### src/rtl/pipe_shadow_tracker.sv
// Shadow model of an in-order N-stage pipeline: tracks per-stage PC/insn/valid and compares it
// against the core. Optional PC-sequence check under `define PIPE_SHADOW_SEQ_CHECK_EN.
module pipe_shadow_tracker #(
  parameter int unsigned     XLEN     = 32,
  parameter int unsigned     STAGES   = 6,
  parameter logic [XLEN-1:0] PC_INIT  = 'h200,
  parameter logic [XLEN-1:0] NOP_INSN = 'h13,
  parameter int unsigned     PC_ALIGN = 4,
  parameter int unsigned     CNT_W    = 32,
  localparam int unsigned    IdxW     = (STAGES > 1) ? $clog2(STAGES) : 1
) (
  input  logic                     clk,
  input  logic                     rst_n,
  input  logic                     fetch_valid_i,
  input  logic [XLEN-1:0]          fetch_pc_i,
  input  logic [XLEN-1:0]          fetch_insn_i,
  input  logic [STAGES-1:0]        stall_i,
  input  logic [STAGES-1:0]        flush_i,
  input  logic                     check_en_i,
  input  logic [STAGES-1:0]        dut_valid_i,
  input  logic [STAGES*XLEN-1:0]   dut_pc_i,
  input  logic [STAGES*XLEN-1:0]   dut_insn_i,
  output logic [STAGES-1:0]        stage_valid_o,
  output logic [STAGES*XLEN-1:0]   stage_pc_o,
  output logic [STAGES*XLEN-1:0]   stage_insn_o,
  output logic [STAGES-1:0]        err_o,
  output logic [IdxW-1:0]          first_err_stage_o,
  output logic [CNT_W-1:0]         first_err_cycle_o,
  output logic                     retire_o,
  output logic [CNT_W-1:0]         retire_cnt_o,
  output logic                     seq_err_o
);

  localparam int unsigned Last = STAGES - 1;

  logic [STAGES-1:0] hold;
  logic [STAGES-1:0] valid_d, valid_q;
  logic [XLEN-1:0]   pc_d   [STAGES];
  logic [XLEN-1:0]   pc_q   [STAGES];
  logic [XLEN-1:0]   insn_d [STAGES];
  logic [XLEN-1:0]   insn_q [STAGES];
  logic [XLEN-1:0]   fetch_pc_aligned;

  logic [STAGES-1:0] mismatch;
  logic [STAGES-1:0] err_d, err_q;
  logic [IdxW-1:0]   first_idx;
  logic [IdxW-1:0]   first_stage_d, first_stage_q;
  logic [CNT_W-1:0]  first_cycle_d, first_cycle_q;
  logic [CNT_W-1:0]  cycle_d, cycle_q;
  logic [CNT_W-1:0]  retire_cnt_d, retire_cnt_q;
  logic              retire_d, retire_q;
  logic              retire_cond;

  // A stall anywhere downstream freezes every stage upstream of it.
  always_comb begin
    logic acc;
    acc  = 1'b0;
    hold = '0;
    for (int k = int'(STAGES) - 1; k >= 0; k--) begin
      acc     = acc | stall_i[k];
      hold[k] = acc;
    end
  end

  assign fetch_pc_aligned = fetch_pc_i & ~XLEN'(PC_ALIGN - 1);

  always_comb begin
    valid_d = valid_q;
    for (int k = 0; k < int'(STAGES); k++) begin
      pc_d[k]   = pc_q[k];
      insn_d[k] = insn_q[k];
    end

    if (flush_i[0]) begin
      valid_d[0] = 1'b0;
    end else if (!hold[0]) begin
      valid_d[0] = fetch_valid_i;
      pc_d[0]    = fetch_pc_aligned;
      insn_d[0]  = fetch_insn_i;
    end

    for (int k = 1; k < int'(STAGES); k++) begin
      if (flush_i[k]) begin
        valid_d[k] = 1'b0;
      end else if (!hold[k]) begin
        // A held upstream stage leaves a bubble behind the stall.
        valid_d[k] = valid_q[k-1] & ~hold[k-1];
        pc_d[k]    = pc_q[k-1];
        insn_d[k]  = insn_q[k-1];
      end
    end
  end

  always_comb begin
    mismatch = '0;
    for (int k = 0; k < int'(STAGES); k++) begin
      mismatch[k] = check_en_i &
                    ((dut_valid_i[k] != valid_q[k]) |
                     (dut_valid_i[k] & valid_q[k] &
                      ((dut_pc_i[k*XLEN +: XLEN] != pc_q[k]) |
                       (dut_insn_i[k*XLEN +: XLEN] != insn_q[k]))));
    end
  end

  always_comb begin
    first_idx = '0;
    for (int k = int'(STAGES) - 1; k >= 0; k--) begin
      if (mismatch[k]) first_idx = IdxW'(k);
    end
  end

  always_comb begin
    err_d         = err_q | mismatch;
    first_stage_d = first_stage_q;
    first_cycle_d = first_cycle_q;
    if ((err_q == '0) && (|mismatch)) begin
      first_stage_d = first_idx;
      first_cycle_d = cycle_q;
    end
  end

  assign retire_cond  = valid_q[Last] & ~flush_i[Last] & ~stall_i[Last];
  assign retire_d     = retire_cond;
  assign retire_cnt_d = retire_cnt_q + CNT_W'(retire_cond);
  assign cycle_d      = cycle_q + CNT_W'(1);

  always_ff @(posedge clk or negedge rst_n) begin
    if (!rst_n) begin
      valid_q       <= '0;
      for (int k = 0; k < int'(STAGES); k++) begin
        pc_q[k]   <= PC_INIT;
        insn_q[k] <= NOP_INSN;
      end
      err_q         <= '0;
      first_stage_q <= '0;
      first_cycle_q <= '0;
      cycle_q       <= '0;
      retire_q      <= 1'b0;
      retire_cnt_q  <= '0;
    end else begin
      valid_q       <= valid_d;
      for (int k = 0; k < int'(STAGES); k++) begin
        pc_q[k]   <= pc_d[k];
        insn_q[k] <= insn_d[k];
      end
      err_q         <= err_d;
      first_stage_q <= first_stage_d;
      first_cycle_q <= first_cycle_d;
      cycle_q       <= cycle_d;
      retire_q      <= retire_d;
      retire_cnt_q  <= retire_cnt_d;
    end
  end

`ifdef PIPE_SHADOW_SEQ_CHECK_EN
  logic [XLEN-1:0] last_pc_d, last_pc_q;
  logic [XLEN-1:0] last_insn_d, last_insn_q;
  logic            redirect_d, redirect_q;
  logic            seen_d, seen_q;
  logic            seq_err_d, seq_err_q;
  logic            last_is_jump;

  // Branches, JALR and JAL may legitimately break PC+4 sequencing.
  assign last_is_jump = (last_insn_q[6:2] == 5'b11000) || (last_insn_q[6:2] == 5'b11001) ||
                        (last_insn_q[6:2] == 5'b11011);

  always_comb begin
    last_pc_d   = last_pc_q;
    last_insn_d = last_insn_q;
    redirect_d  = redirect_q;
    seen_d      = seen_q;
    seq_err_d   = seq_err_q;
    if (retire_cond) begin
      if (seen_q && !redirect_q && !last_is_jump && (pc_q[Last] != last_pc_q + XLEN'(4))) begin
        seq_err_d = 1'b1;
      end
      last_pc_d   = pc_q[Last];
      last_insn_d = insn_q[Last];
      seen_d      = 1'b1;
      redirect_d  = 1'b0;
    end
    if (|flush_i) redirect_d = 1'b1;
  end

  always_ff @(posedge clk or negedge rst_n) begin
    if (!rst_n) begin
      last_pc_q   <= '0;
      last_insn_q <= '0;
      redirect_q  <= 1'b0;
      seen_q      <= 1'b0;
      seq_err_q   <= 1'b0;
    end else begin
      last_pc_q   <= last_pc_d;
      last_insn_q <= last_insn_d;
      redirect_q  <= redirect_d;
      seen_q      <= seen_d;
      seq_err_q   <= seq_err_d;
    end
  end

  assign seq_err_o = seq_err_q;
`else
  assign seq_err_o = 1'b0;
`endif

  always_comb begin
    stage_pc_o   = '0;
    stage_insn_o = '0;
    for (int k = 0; k < int'(STAGES); k++) begin
      stage_pc_o[k*XLEN +: XLEN]   = pc_q[k];
      stage_insn_o[k*XLEN +: XLEN] = insn_q[k];
    end
  end

  assign stage_valid_o     = valid_q;
  assign err_o             = err_q;
  assign first_err_stage_o = first_stage_q;
  assign first_err_cycle_o = first_cycle_q;
  assign retire_o          = retire_q;
  assign retire_cnt_o      = retire_cnt_q;

endmodule

### config.mk
export PLATFORM = ihp-sg13g2
export DESIGN_NAME = pipe_shadow_tracker
export DESIGN_NICKNAME = d
export VERILOG_FILES = /design/src/rtl/pipe_shadow_tracker.sv
export SDC_FILE = /design/constraint.sdc
export NUM_CORES = 1
export LEC_CHECK = 0
export ABC_AREA = 1
export BUFFER_PORTS_ARGS = -buffer_cell sg13g2_buf_2
export CORE_MARGIN = 22
export CORE_UTILIZATION = 51
export DETAILED_ROUTE_END_ITERATION = 7
export PLACE_DENSITY = 0.86
export SLEW_MARGIN = 30
export SYNTH_ARGS = -nofsm -noshare
export SYNTH_HDL_FRONTEND = slang
export SYNTH_SLANG_ARGS = --single-unit
### constraint.sdc
create_clock -name clk -period 2.6 [get_ports clk]
set_input_delay 0.26 -clock clk [delete_from_list [all_inputs] [get_ports clk]]
set_output_delay 0.26 -clock clk [all_outputs]
set_load 0.02 [all_outputs]
### ihp-sg13g2_excerpts/config.mk
# From ihp-sg13g2/config.mk (excerpt)
# A value set with ?= is a default, which the design's own settings replace.
export DONT_USE_CELLS += \
sg13g2_lgcp_1 \
sg13g2_sighold \
sg13g2_slgcp_1 \
sg13g2_dfrbp_2
export IO_PLACER_V ?= Metal2
export IO_PLACER_H ?= Metal3
export CORE_MARGIN ?= 17.5
export PLACE_DENSITY ?= 0.65
export MIN_ROUTING_LAYER    ?= Metal2
export MAX_ROUTING_LAYER    ?= Metal5
### ihp-sg13g2_excerpts/tech.lef
# From ihp-sg13g2/lef/sg13g2_tech.lef (excerpt)
LAYER Metal2
  TYPE ROUTING ;
  DIRECTION VERTICAL ;
  PITCH 0.48 ;
  WIDTH 0.20 ;
END Metal2
LAYER Metal3
  TYPE ROUTING ;
  DIRECTION HORIZONTAL ;
  PITCH 0.42 ;
  WIDTH 0.20 ;
END Metal3
LAYER Metal4
  TYPE ROUTING ;
  DIRECTION VERTICAL ;
  PITCH 0.48 ;
  WIDTH 0.20 ;
END Metal4
LAYER Metal5
  TYPE ROUTING ;
  DIRECTION HORIZONTAL ;
  PITCH 0.42 ;
  WIDTH 0.20 ;
END Metal5
# From ihp-sg13g2/lef/sg13g2_stdcell.lef (excerpt)
SITE CoreSite
  CLASS CORE ;
  SIZE 0.48 BY 3.78 ;
END CoreSite
### ihp-sg13g2_excerpts/setRC.tcl
# From ihp-sg13g2/setRC.tcl (excerpt)
# kohm/um and pF/um, for estimates until the routed wires are extracted.
set_layer_rc -layer Metal2 -resistance 2.53519E-03 -capacitance 1.69121E-04
set_layer_rc -layer Metal3 -resistance 1.54329E-03 -capacitance 1.82832E-04
set_layer_rc -layer Metal4 -resistance 6.31424E-04 -capacitance 1.66454E-04
set_layer_rc -layer Metal5 -resistance 6.84051E-04 -capacitance 8.57431E-05
set_wire_rc -signal -resistance 2.07259E-03 -capacitance 1.73072E-04
set_wire_rc -clock -resistance 2.48603E-03 -capacitance 1.44812E-04
### ihp-sg13g2_excerpts/cells.lib
/* An excerpt, not the whole library; the values are those that the flow read. Cells: for some kinds
   of gate, the type with the most total area after synthesis (run 1). Some cells of the worst setup
   path after layout (run 1) are included. Delay tables are given for some arcs of that path.
   Everything else is left out. */
/* ihp-sg13g2/lib/sg13g2_stdcell_typ_1p20V_25C.lib */
library (sg13g2_stdcell_typ_1p20V_25C) {
  delay_model : table_lookup;
  capacitive_load_unit (1,pf);
  leakage_power_unit : "1pW";
  time_unit : "1ns";
  voltage_unit : "1V";
  nom_temperature : 25;
  nom_voltage : 1.2;
  operating_conditions (sg13g2_stdcell_typ_1p20V_25C) {
    process : 1;
    temperature : 25;
    voltage : 1.2;
  }
  lu_table_template (TIMING_DELAY_7x7ds1) {
    variable_1 : input_net_transition;
    variable_2 : total_output_net_capacitance;
  }
  cell (sg13g2_buf_1) {
    area : 7.2576;
    pin (X) {
      direction : "output";
      function : "A";
      timing () {
        related_pin : "A";
        timing_sense : positive_unate;
        timing_type : combinational;
        cell_rise (TIMING_DELAY_7x7ds1) {
          index_1 ("0.0186, 0.0966, 0.174, 0.3294, 0.6408, 1.263, 2.5074");
          index_2 ("0.001, 0.0234, 0.039, 0.0648, 0.108, 0.18, 0.3");
          values ( \
            "0.0497009, 0.115315, 0.158891, 0.230819, 0.350969, 0.551218, 0.884669", \
            "0.0829743, 0.149228, 0.192875, 0.26469, 0.385024, 0.585176, 0.91895", \
            "0.103788, 0.170779, 0.214343, 0.286279, 0.406452, 0.606907, 0.940268", \
            "0.132908, 0.202704, 0.246186, 0.317797, 0.437829, 0.63809, 0.971759", \
            "0.172056, 0.249008, 0.292117, 0.363637, 0.483223, 0.683356, 1.01661", \
            "0.224761, 0.315172, 0.358203, 0.429152, 0.5489, 0.747993, 1.08054", \
            "0.295565, 0.406667, 0.45348, 0.525325, 0.64542, 0.845755, 1.1786" \
          );
        }
      }
    }
    pin (A) {
      direction : "input";
      capacitance : 0.00226339;
      rise_capacitance : 0.00229273;
      fall_capacitance : 0.00223405;
    }
  }
  cell (sg13g2_dfrbpq_1) {
    area : 48.9888;
    cell_leakage_power : 510.516;
    pin (Q) {
      direction : "output";
      function : "IQ";
    }
    pin (CLK) {
      direction : "input";
      capacitance : 0.00276968;
      rise_capacitance : 0.00296935;
      fall_capacitance : 0.00253673;
    }
    pin (D) {
      direction : "input";
      capacitance : 0.00141962;
      rise_capacitance : 0.00140953;
      fall_capacitance : 0.00142972;
    }
    pin (RESET_B) {
      direction : "input";
      capacitance : 0.00508666;
      rise_capacitance : 0.00509659;
      fall_capacitance : 0.00507838;
    }
    ff (IQ,IQN) {
      clear : "RESET_B'";
      clocked_on : "CLK";
      next_state : "D";
    }
  }
  cell (sg13g2_inv_1) {
    area : 5.4432;
    cell_leakage_power : 63.0032;
    pin (Y) {
      direction : "output";
      function : "!(A)";
    }
    pin (A) {
      direction : "input";
      capacitance : 0.00286745;
      rise_capacitance : 0.0029192;
      fall_capacitance : 0.00281571;
    }
  }
  cell (sg13g2_nor4_1) {
    area : 10.8864;
    pin (Y) {
      direction : "output";
      function : "!(A+B+C+D)";
      timing () {
        related_pin : "C";
        timing_sense : negative_unate;
        timing_type : combinational;
        cell_rise (TIMING_DELAY_7x7ds1) {
          index_1 ("0.0186, 0.0966, 0.174, 0.3294, 0.6408, 1.263, 2.5074");
          index_2 ("0.001, 0.0234, 0.039, 0.0648, 0.108, 0.18, 0.3");
          values ( \
            "0.0976314, 0.364548, 0.54786, 0.850522, 1.35733, 2.20188, 3.60953", \
            "0.121566, 0.390387, 0.574334, 0.877756, 1.38513, 2.22972, 3.63807", \
            "0.138547, 0.414868, 0.598958, 0.902999, 1.41077, 2.25563, 3.66303", \
            "0.163263, 0.464243, 0.65016, 0.954189, 1.46602, 2.3075, 3.71508", \
            "0.196513, 0.553397, 0.750414, 1.06015, 1.56927, 2.41505, 3.82401", \
            "0.248166, 0.692321, 0.918785, 1.25439, 1.78005, 2.62844, 4.03674", \
            "0.331906, 0.897811, 1.17703, 1.5711, 2.1554, 3.04668, 4.46944" \
          );
        }
      }
    }
    pin (A) {
      direction : "input";
      capacitance : 0.00298675;
      rise_capacitance : 0.0029524;
      fall_capacitance : 0.00302109;
    }
    pin (B) {
      direction : "input";
      capacitance : 0.003003;
      rise_capacitance : 0.00299387;
      fall_capacitance : 0.00301212;
    }
    pin (C) {
      direction : "input";
      capacitance : 0.00297233;
      rise_capacitance : 0.00298617;
      fall_capacitance : 0.00295848;
    }
    pin (D) {
      direction : "input";
      capacitance : 0.00283259;
      rise_capacitance : 0.00292446;
      fall_capacitance : 0.00274073;
    }
  }
  cell (sg13g2_xnor2_1) {
    area : 14.5152;
    cell_leakage_power : 194.767;
    pin (Y) {
      direction : "output";
      function : "!(A^B)";
    }
    pin (A) {
      direction : "input";
      capacitance : 0.00562179;
      rise_capacitance : 0.00565498;
      fall_capacitance : 0.0055886;
    }
    pin (B) {
      direction : "input";
      capacitance : 0.00508831;
      rise_capacitance : 0.00510961;
      fall_capacitance : 0.00506701;
    }
  }
}
# Use of the excerpt's cells after synthesis (run 1)
# cell_type n area_um2
set synth_cell_usage {}
lappend synth_cell_usage {dfrbpq_1 484 23710.6}
lappend synth_cell_usage {xnor2_1 215 3120.8}
lappend synth_cell_usage {inv_1 422 2297.0}
lappend synth_cell_usage {buf_1 105 762.0}
lappend synth_cell_usage {nor4_1 36 391.9}
lappend synth_cell_usage {{other types (27)} 1257 11819.6}
lappend synth_cell_usage {{all cells} 2519 42101.9}

# Slew, load and delay along the final worst setup path (run 1)
# Loads are pin plus wire capacitance. Wire resistance can move a delay away from a plain table lookup.
dict set report layout_launch {
  path_type {reg2reg}
  launch_clock_arrival_ns 0.3154
}
# cell_type arc edge_in_out input_wire_delay_ns input_transition_ns load_cap_pF arc_delay_ns
set layout_path_arcs {}
lappend layout_path_arcs {dfrbpq_1 {CLK -> Q} {rise -> rise} 0.0000 0.0233 0.0506 0.2988}
lappend layout_path_arcs {xnor2_1 {B -> Y} {rise -> rise} 0.0015 0.2096 0.0053 0.1419}
lappend layout_path_arcs {nand4_1 {B -> Y} {rise -> fall} 0.0000 0.1012 0.0214 0.2661}
lappend layout_path_arcs {nor4_1 {C -> Y} {fall -> rise} 0.0007 0.2614 0.0152 0.3356}
lappend layout_path_arcs {buf_1 {A -> X} {rise -> rise} 0.0004 0.3165 0.0055 0.1444}
lappend layout_path_arcs {nand4_1 {C -> Y} {rise -> fall} 0.0001 0.0421 0.0076 0.1400}
lappend layout_path_arcs {buf_1 {A -> X} {fall -> fall} 0.0002 0.1323 0.0078 0.1120}
lappend layout_path_arcs {nand2_1 {A -> Y} {fall -> rise} 0.0001 0.0363 0.0100 0.0552}
lappend layout_path_arcs {nand2_1 {B -> Y} {rise -> fall} 0.0002 0.0632 0.0063 0.0728}
lappend layout_path_arcs {nor2_1 {A -> Y} {fall -> rise} 0.0000 0.0533 0.0088 0.0994}
lappend layout_path_arcs {nand2_1 {B -> Y} {rise -> fall} 0.0001 0.0962 0.0065 0.0853}
lappend layout_path_arcs {nand2_1 {A -> Y} {fall -> rise} 0.0000 0.0543 0.0389 0.1496}
lappend layout_path_arcs {buf_4 {A -> X} {rise -> rise} 0.0004 0.1674 0.0438 0.1758}
lappend layout_path_arcs {buf_8 {A -> X} {rise -> rise} 0.0005 0.0629 0.0380 0.0918}
lappend layout_path_arcs {nand2_1 {A -> Y} {rise -> fall} 0.0003 0.0330 0.0089 0.0688}
lappend layout_path_arcs {o21ai_1 {B1 -> Y} {fall -> rise} 0.0002 0.0630 0.0016 0.0424}
dict set report layout_capture {
  arrival_ns 2.5998
  t_required_ns 2.7879
  path_slack_ns 0.1881
}

==> results of run 1 <==
routing by layer:
layer | track usage, % | part of all wire [%] | up-vias
Metal4 | 3.025 | 11 | 119
Metal2 | 43.67 | 45 | 11560
Metal3 | 28.22 | 43 | 1716
Metal5 | 0.1756 | 0.81 | -
Metal1 | - | - | 11000
kinds of logic after synthesis:
| group | after synthesis | synth area share (%) |
|---|---|---|
| AOI/OAI and AO/OA | 527 | 11.94 |
| and+or+nand+nor | 653 | 12.95 |
| xor gates and xnor gates | 282 | 9.722 |
| other | 1 | 0.01724 |
| buffers and inverters | 536 | 7.507 |
| DFF | 484 | 56.32 |
| muxes | 36 | 1.551 |
sequential cells by signal (all words and copies together) (netlist names):
signal and count:
stage_insn_o 192, stage_pc_o 180, cycle_q 32, first_err_cycle_o 32, retire_cnt_o 32, err_o 6, stage_valid_o 6, first_err_stage_o 3
retire_o 1
worst paths after layout:
path	from	endpoint	slack, ns
worst max-delay path	stage_pc_o[121]$_DFFE_PN0P_	first_err_cycle_o[25]$_DFFE_PN0P_	0.19
worst min-delay path	flush_i[4]	stage_valid_o[4]$_DFFE_PN0P_	0.07
worst max register to register	stage_pc_o[121]$_DFFE_PN0P_	first_err_cycle_o[25]$_DFFE_PN0P_	0.19
worst min register to register	cycle_q[5]$_DFF_PN0_	cycle_q[5]$_DFF_PN0_	0.28
max in group asynchronous	rst_n	stage_insn_o[44]$_DFFE_PN0P_	1.47
min in group asynchronous	rst_n	retire_cnt_o[30]$_DFF_PN0_	0.25
cell usage in the layout, fill, tap and decap left out, drive strengths merged:
cell type,n
tielo,13
a22oi,129
nor2b,10
nand4,92
xor2,67
a21oi,162
xnor2,215
nand2b,18
a221oi,2
nor2,186
and3,1
o21ai,234
antennanp,3
inv,423
mux2,36
nand3,17
nand2,275
nor4,37
or4,1
nor3,12
and2,3
nand3b,1
buf,1287
dfrbpq,484
area by class of cell:
type | count | share of cell area, %
diodes | 3 | 0.02937
tie cells | 13 | 0.1697
inverters | 422 | 4.131
repair buffers | 1206 | 19.02
clock inverters | 1 | 0.01958
multi-input cells | 1498 | 27.39
flip-flops and latches | 484 | 42.64
clock buffers | 81 | 6.607
synth_stat cells, drive strengths merged:
cell type and instances:
and3 1, xnor2 215, o21ai 234, nand2b 18, tielo 1, nand2 275, nand4 92, nor3 12
nand3b 1, nor2b 10, a21oi 162, mux2 36, dfrbpq 484, inv 422, and2 3, nand3 17
nor4 37, a22oi 129, xor2 67, nor2 186, or4 1, buf 114, a221oi 2
worst max-delay path, cell delays in order (launching register included):
cell and delay, ns:
dfrbpq_1 0.30, xnor2_1 0.14, nand4_1 0.27, nor4_1 0.34, buf_1 0.14, nand4_1 0.14
buf_1 0.11, nand2_1 0.06, nand2_1 0.07, nor2_1 0.10, nand2_1 0.09, nand2_1 0.15
buf_4 0.18, buf_8 0.09, nand2_1 0.07, o21ai_1 0.04
power groups by stage:
stage / Combinational (W) / Sequential (W) / Clock [W]
2_1_floorplan: 0.00137 / 0.0129 / 0
3_3_place_gp: 0.00434 / 0.0127 / 0
3_5_place_dp: 0.00443 / 0.0127 / 0
4_1_cts: 0.00448 / 0.0127 / 0.00679
5_1_grt: 0.00480 / 0.0128 / 0.00704
6_report: 0.00453 / 0.0127 / 0.00681
stage by stage:
step	setup TNS (ns)	worst slack (ns)	util, %	hold slack (ns)	power (W)
finish	0	0.1881	68.33	0.06759	0.02407
global route	-0.06822	-0.03497	68.33	0.01486	0.02463
CTS	0	0.1327	68.29	0.01015	0.02394
detailed placement	0	0.003940	63.76	0.2751	0.01716
global placement	0	0.08119	63.76	0.2691	0.01705
floorplan	0	0.7083	-	0.2601	0.01430
timing repair:
action / in CTS / in global routing
resized for setup: 0 / 1
setup buffers: 0 / 2
endpoints found under the setup margin: 0 / 5
==> results.json, run 1 <==
{
  "outcome": "finished with violations",
  "violations": "fanout limit",
  "avgSynthCellArea_um2": 16.72,
  "dpl-instance-area_um2": 51880,
  "p_clk_share_pct": 28.3,
  "p_per_area_nw_per_um2": 432.8,
  "die_h_um": 331.3,
  "combPwrFrac_pct": 18.8,
  "leakage_nw": 2063,
  "yosysWarnings": 1,
  "reg2regPathDepth": 15,
  "io_pins": 935,
  "multi_input_area_um2": 15230,
  "core_area_um2": 81380,
  "wl_per_cell_um": 43.38,
  "fin_crit_ns": 2.412,
  "wl_metal2_um": 72770,
  "routed_wl_um": 160800,
  "p_switching_w": 0.006291,
  "initial_utilization_pct": 51.74,
  "h-tree-depth": 4,
  "cap_viol_max_count": 0,
  "io_buffer_count": 919,
  "p_int_w": 0.01777,
  "clkLatencyLatePin_ns": 0.32,
  "synth_cell_types": 32,
  "grt_pass1_vias": 22250,
  "peakVddDrop_uv": 8359,
  "hp-class": "in2reg",
  "fin_cells": 3708,
  "min_period_over_period_pct": 92.77,
  "gr-usage-all-layers_pct": 18.31,
  "worst-setup-path-type": "reg2reg",
  "num-fill-cells": 3629,
  "netSwitchingFraction_pct": 26.14,
  "cp_data_arrival_time_ns": 2.60,
  "hold_depth": 2,
  "ctsHoldBuffers": 0,
  "area_growth_pct": 32.06,
  "drive_gt1_share_pct": 28.48,
  "num_rows": 75,
  "die_w_um": 331.3,
  "antenna_found_initial": 3,
  "finClkSkew_ns": 0.009370,
  "slew-limit-headroom_pct": 85.23,
  "hold_viol": 0,
  "gp_congestion": 0.7152,
  "dp.cells": 3621,
  "path_clk_slew_ns": 0.02,
  "yosys.area.top_type": "dfrbpq_1",
  "syn_inst": 2519,
  "syn_area_um2": 42110,
  "seqPwrFrac_pct": 52.9,
  "worst_pin_slew_ns": 0.3704,
  "cts_buffers": 78,
  "grt_pass1_wl_um": 214500,
  "startpoint_type": "flop",
  "vias": 24400,
  "antenna_left": 0,
  "crit_required_ns": 2.79,
  "drc": 0,
  "grt_max_degree": 17,
  "yosysTopAreaCellShare_pct": 56.32,
  "setup_viol": 0,
  "fanout_violations": 1,
  "cts_root_buffer": "buf_16",
  "drv_slew": 0,
  "vias_per_cell": 6.579,
  "cts_tree": "built",
  "nWellTaps": 0,
  "routed-wl-metal4_um": 17120,
  "dr_wl_metal3_um": 69640,
  "hpwl_um": 137800,
  "die-area_um2": 109800,
  "fin_nets": 4173,
  "seq_area_um2": 23710,
  "max_freq_ghz": 0.4146,
  "finalInstanceArea_um2": 55610,
  "grt_overflow": 0,
  "synth-seq-cells": 484,
  "rsz0062_at_grt": "true",
  "cp-end-kind": "flop",
  "drt-initial-drc-count": 2431,
  "dr.pass1.iters": 5,
  "synth_area_leaders": "dfrbpq_1 56%, xnor2_1 7.4%, inv_1 5.5%",
  "cts_sinks": 484,
  "ys_seq_area_share_pct": 56.32,
  "cp_max_fo": 8,
  "cts_buffer_depth": 3
}
(Power assumes the default switching activity.)
==> inputs of run 2 (changes only) <==
--- a/config.mk
+++ b/config.mk
@@ -10,5 +10,5 @@
 export CORE_MARGIN = 22
-export CORE_UTILIZATION = 51
+export CORE_UTILIZATION = 46
 export DETAILED_ROUTE_END_ITERATION = 7
-export PLACE_DENSITY = 0.86
+export PLACE_DENSITY = 0.81
 export SLEW_MARGIN = 30
==> constraint.sdc (replaced) <==
create_clock -name clk -period 2 [get_ports clk]
set_input_delay 0.2 -clock clk [delete_from_list [all_inputs] [get_ports clk]]
set_output_delay 0.2 -clock clk [all_outputs]
set_load 0.01 [all_outputs]
==> results.json, run 2 (same netlist as run 1, synthesis figures left out) <==
{
  "fin_crit_ns": 2.330,
  "dr.pass1.iters": 5,
  "layout_setup_ws_ns": -0.3305,
  "reg2regPathDepth": 16,
  "grt_overflow": 0,
  "peakVddDrop_uv": 11820,
  "grt_pass1_vias": 23920,
  "area_growth_pct": 40.15,
  "io_buffer_count": 919,
  "rsz0062_at_grt": "true",
  "crit_chain": "inv_1, a22oi_1, nand4_1, nor4_1, buf_2, nand4_1, buf_4, nand2_1, nand2_1, nor2_2, nand2_2, nand2_2, buf_8, buf_2, nand2_1, o21ai_1",
  "diodes": 0,
  "hold_viol": 0,
  "nWellTaps": 0,
  "finalPower_w": 0.03124,
  "p_switching_w": 0.007835,
  "max_freq_ghz": 0.4291,
  "grt_pass1_wl_um": 228200,
  "die_h_um": 346.6,
  "cts_tree": "built",
  "gp_congestion": 0.7006,
  "antenna_found_initial": 0,
  "cts_buffers": 78,
  "largest_reg_flops": 192,
  "clkLatencyLatePin_ns": 0.32,
  "cp-end-kind": "flop",
  "netSwitchingFraction_pct": 25.08,
  "violations": "fanout limit, setup timing",
  "core_area_um2": 90300,
  "final_util_pct": 65.35,
  "io_pins": 935,
  "mostFrequentLayoutCells": "978 x buf_2, 559 x buf_1, 477 x dfrbpq_1",
  "rrSetupSlack_ns": -0.33,
  "drc": 0,
  "fanout_violations": 1,
  "seqPwrFrac_pct": 51.8,
  "cts_root_buffer": "buf_16",
  "rr_endpoint": "first_err_cycle_o[6]$_DFFE_PN0P_",
  "p_int_w": 0.02341,
  "num_rows": 79,
  "vias_per_cell": 6.251,
  "fin_nets": 4546,
  "grt_max_degree": 17,
  "worst-setup-path-type": "reg2reg",
  "cp_max_fo": 8,
  "vias": 25490,
  "crit_required_ns": 2.19,
  "hold-path-endpoint": "stage_pc_o[18]$_DFFE_PN0P_",
  "hold_depth": 3,
  "r2r-start": "stage_insn_o[56]$_DFFE_PN0P_",
  "antenna_left": 0,
  "min_period_over_period_pct": 116.5,
  "drive_gt1_share_pct": 28.40,
  "hp-class": "in2reg",
  "path_clk_slew_ns": 0.02,
  "cap_viol_max_count": 0,
  "cp_data_arrival_time_ns": 2.52,
  "p_per_area_nw_per_um2": 529.5,
  "worst_pin_slew_ns": 0.5441,
  "crit_slowest_cell": "nor4_1",
  "gr-usage-all-layers_pct": 17.85,
  "die_w_um": 346.6,
  "h-tree-depth": 4,
  "hp-start": "fetch_pc_i[18]",
  "drt-initial-drc-count": 2203,
  "combPwrFrac_pct": 19.6,
  "setup_viol": 35,
  "layout_commonest_cell": "buf_2",
  "slowest_delay_ns": 0.29,
  "p_clk_share_pct": 28.6,
  "finClkSkew_ns": 0.007800,
  "slew-limit-headroom_pct": 78.30,
  "drv_slew": 0,
  "fin_cells": 4078,
  "cts_buffer_depth": 3,
  "startpoint_type": "flop",
  "cts_sinks": 484,
  "hpwl_um": 147700,
  "outcome": "finished with violations",
  "routed_wl_um": 171600,
  "die-area_um2": 120100,
  "leakage_nw": 2424,
  "wl_per_cell_um": 42.07,
  "dp.cells": 3921,
  "initial_utilization_pct": 46.63,
  "cp_common_cell": "nand2_1"
}
==> run 2: cell count changes in the layout (fill, tap and decap cells not counted), moves of 7 or more <==
cell | previous run | this run
dfrbpq_2 | 0 | 7
buf_1 | 259 | 559
nand2_2 | 9 | 33
dlygate4sd3_1 | 0 | 12
buf_2 | 936 | 978
dfrbpq_1 | 484 | 477
buf_8 | 5 | 15
nand2_1 | 266 | 242
==> run 2: final cells by class <==
class                      count  area (µm²)
fill                        4296       31290
multi-input combinational   1498       15380
timing repair buffer        1579       13820
clock inverter                 1       10.89
inverter                     422        2304
tie                           13       94.35
clock buffer                  81        3674
sequential                   484       23720
==> run 2: worst max-delay path by stage <==
stage,from,end,depth (start not counted)
floorplan,cycle_q[0]$_DFF_PN0_,cycle_q[28]$_DFF_PN0_,19
finish,stage_insn_o[56]$_DFFE_PN0P_,first_err_cycle_o[6]$_DFFE_PN0P_,16
CTS,stage_valid_o[3]$_DFFE_PN0P_,first_err_cycle_o[19]$_DFFE_PN0P_,14
global placement,dut_insn_i[123],first_err_cycle_o[9]$_DFFE_PN0P_,14
detailed placement,dut_insn_i[121],first_err_cycle_o[8]$_DFFE_PN0P_,15
global route,stage_valid_o[3]$_DFFE_PN0P_,first_err_cycle_o[6]$_DFFE_PN0P_,14
==> run 2: stage by stage <==
stage	hold slack, ns	instance area (µm²)	setup slack [ns]	TNS [ns]
finish	0.05407	59010	-0.3305	-9.948
global route	0.005953	59010	-0.5415	-17.57
CTS	0.002291	58730	-0.3649	-11.65
detailed placement	0.2729	54250	-0.7399	-24.65
global placement	0.2690	54230	-0.6897	-23.04
floorplan	0.2559	42190	0.1642	0
==> run 2: critical path, delay by kind of cell (launching register included) <==
| family | cells | cell delay (ns) |
|---|---|---|
| AO/OA/AOI/OAI | 2 | 0.16 |
| buffers and inverters | 5 | 0.68 |
| flip-flops | 1 | 0.27 |
| AND/OR/NAND/NOR | 9 | 1.10 |
==> run 2: power by group through the flow <==
stage          combinational, W  clock (W)  sequential (W)
6_report                0.00613    0.00893          0.0162
5_1_grt                 0.00654    0.00920          0.0163
4_1_cts                 0.00604    0.00887          0.0161
2_1_floorplan           0.00178          0          0.0162
3_3_place_gp            0.00585          0          0.0162
3_5_place_dp            0.00596          0          0.0162
==> run 2: layer usage <==
layer   vias up  global-route usage, %  routed length (µm)
Metal4       52                  3.479               17530
Metal2    12090                  40.77               76310
Metal5        -                 0.1211                 732
Metal3     1595                  28.58               77000
Metal1    11760                      -                   -
==> run 2: timing repair <==
item / 4_1_cts / 5_1_grt
pin swaps: 19 / 26
endpoints found under the hold margin: 12 / 0
hold buffers: 12 / 0
endpoints found under the setup margin: 40 / 56
gates resized for setup: 30 / 36
setup buffers: 57 / 20
==> inputs of run 3 (changes only) <==
==> constraint.sdc (replaced) <==
create_clock -name clk -period 2 [get_ports clk]
set_input_delay 0.6 -clock clk [delete_from_list [all_inputs] [get_ports clk]]
set_output_delay 0.6 -clock clk [all_outputs]
set_load 0.01 [all_outputs]
==> results.json, run 3 (same netlist as run 1, synthesis figures left out) <==
{
  "cts_sinks": 484,
  "routed_wl_um": 171600,
  "worst-setup-path-type": "in2reg",
  "die-area_um2": 120100,
  "drv_slew": 0,
  "fin_crit_ns": 2.553,
  "cts_buffers": 78,
  "layout_commonest_cell": "buf_2",
  "dpl-instance-area_um2": 54820,
  "fin_nets": 4575,
  "cp-end-kind": "flop",
  "cts_root_buffer": "buf_16",
  "drt-initial-drc-count": 2451,
  "routed-wl-metal4_um": 17920,
  "antenna_left": 0,
  "cts_buffer_depth": 3,
  "num_rows": 79,
  "cp_data_arrival_time_ns": 2.74,
  "min_period_over_period_pct": 127.6,
  "clkLatencyLatePin_ns": 0.32,
  "fanout_violations": 1,
  "outcome": "finished with violations",
  "grt_pass1_vias": 23880,
  "worst_pin_slew_ns": 0.3992,
  "die_w_um": 346.6,
  "layout_setup_ws_ns": -0.5528,
  "setup_viol": 42,
  "grt_max_degree": 17,
  "crit_required_ns": 2.19,
  "dr.pass1.iters": 5,
  "antenna_found_initial": 2,
  "rsz0062_at_grt": "true",
  "leakage_nw": 2393,
  "wl_metal2_um": 76020,
  "drc": 0,
  "drive_gt1_share_pct": 29.97,
  "fin_cells": 4109,
  "die_h_um": 346.6,
  "hold_viol": 0,
  "grt_pass1_wl_um": 226900,
  "area_growth_pct": 41.86,
  "gr-usage-all-layers_pct": 17.77,
  "largest_reg_flops": 192,
  "nWellTaps": 0,
  "finClkSkew_ns": 0.009377,
  "dr_wl_metal3_um": 76500,
  "cp_max_fo": 8,
  "startpoint_type": "input pin",
  "p_per_area_nw_per_um2": 522.3,
  "initial_utilization_pct": 46.63,
  "cap_viol_max_count": 0,
  "ctsHoldBuffers": 0,
  "max_freq_ghz": 0.3917,
  "mostFrequentLayoutCells": "1,000 x buf_2, 529 x buf_1, 483 x dfrbpq_1",
  "violations": "fanout limit, setup timing",
  "hpwl_um": 147000,
  "gp_congestion": 0.7157,
  "vias_per_cell": 6.267,
  "io_buffer_count": 919,
  "vias": 25750,
  "slew-limit-headroom_pct": 84.08,
  "wl_per_cell_um": 41.77,
  "peakVddDrop_uv": 8397,
  "grt_overflow": 0,
  "h-tree-depth": 4,
  "core_area_um2": 90300,
  "hp-class": "reg2reg",
  "path_clk_slew_ns": 0.02,
  "cts_tree": "built",
  "io_pins": 935,
  "finalInstanceArea_um2": 59730,
  "dp.cells": 3944
}
==> run 3: area by class of cell <==
type                       instances  area, µm²
multi-input combinational       1498      15420
clock inverter                     1      10.89
timing repair buffer            1608      14510
inverter                         422       2302
tie                               13      94.35
antenna                            2      10.89
clock buffer                      81       3674
fill                            4251      30570
sequential                       484      23710
==> run 3: critical path, stage by stage <==
cell and delay [ns]:
buf_2 0.06, nor4_2 0.14, buf_2 0.13, nand4_1 0.21, nor4_2 0.26, nand4_1 0.42, buf_4 0.19, nand2_2 0.04
nand2_2 0.07, nor2_2 0.08, nand2_2 0.08, nand2_2 0.11, buf_2 0.11, buf_8 0.09, buf_16 0.08, nand2_2 0.04
o21ai_1 0.04
==> run 3: stage by stage <==
| step | worst slack (ns) | util, % | hold slack [ns] | power (W) | TNS [ns] |
|---|---|---|---|---|---|
| 2_1_floorplan | -0.2286 | - | 0.2601 | 0.01801 | -0.9525 |
| 3_3_place_gp | -1.090 | 60.70 | 0.2697 | 0.02204 | -47.25 |
| 3_5_place_dp | -1.157 | 60.71 | 0.2773 | 0.02218 | -53.84 |
| 4_1_cts | -0.4004 | 65.65 | 0.2864 | 0.03101 | -13.28 |
| 5_1_grt | -0.5833 | 66.15 | 0.2977 | 0.03200 | -20.45 |
| 6_report | -0.5528 | 66.15 | 0.2790 | 0.03120 | -18.13 |
==> run 3: final timing paths <==
check | to | slack [ns] | cells past startpoint | startpoint
max | first_err_cycle_o[23]$_DFFE_PN0P_ | -0.55 | 17 | dut_pc_i[32]
min | cycle_q[25]$_DFF_PN0_ | 0.28 | 1 | cycle_q[25]$_DFF_PN0_
max reg2reg | first_err_cycle_o[23]$_DFFE_PN0P_ | -0.45 | 17 | stage_pc_o[49]$_DFFE_PN0P_
min reg2reg | cycle_q[25]$_DFF_PN0_ | 0.28 | 1 | cycle_q[25]$_DFF_PN0_
max in group asynchronous | stage_pc_o[167]$_DFFE_PN0P_ | 0.74 | 4 | rst_n
min in group asynchronous | cycle_q[22]$_DFF_PN0_ | 0.70 | 2 | rst_n
==> run 3: timing repair <==
item,4_1_cts,5_1_grt
endpoints found under the setup margin,46,84
setup buffers,67,38
pin swaps,22,24
gates resized for setup,51,39
==> run 3: per-layer routing <==
| layer | vias up | GRT usage (%) | part of all wire [%] |
|---|---|---|---|
| Metal1 | 11790 | - | - |
| Metal2 | 12140 | 40.62 | 44 |
| Metal3 | 1733 | 28.33 | 45 |
| Metal4 | 84 | 3.434 | 10 |
| Metal5 | - | 0.2507 | 0.70 |
==> run 3: power breakdown <==
| group | internal [W] | switching [W] | total (W) |
|---|---|---|---|
| registers | 0.0150 | 0.00116 | 0.0162 |
| clock network | 0.00589 | 0.00298 | 0.00887 |
| logic | 0.00249 | 0.00364 | 0.00613 |
| total | 0.0234 | 0.00778 | 0.0312 |
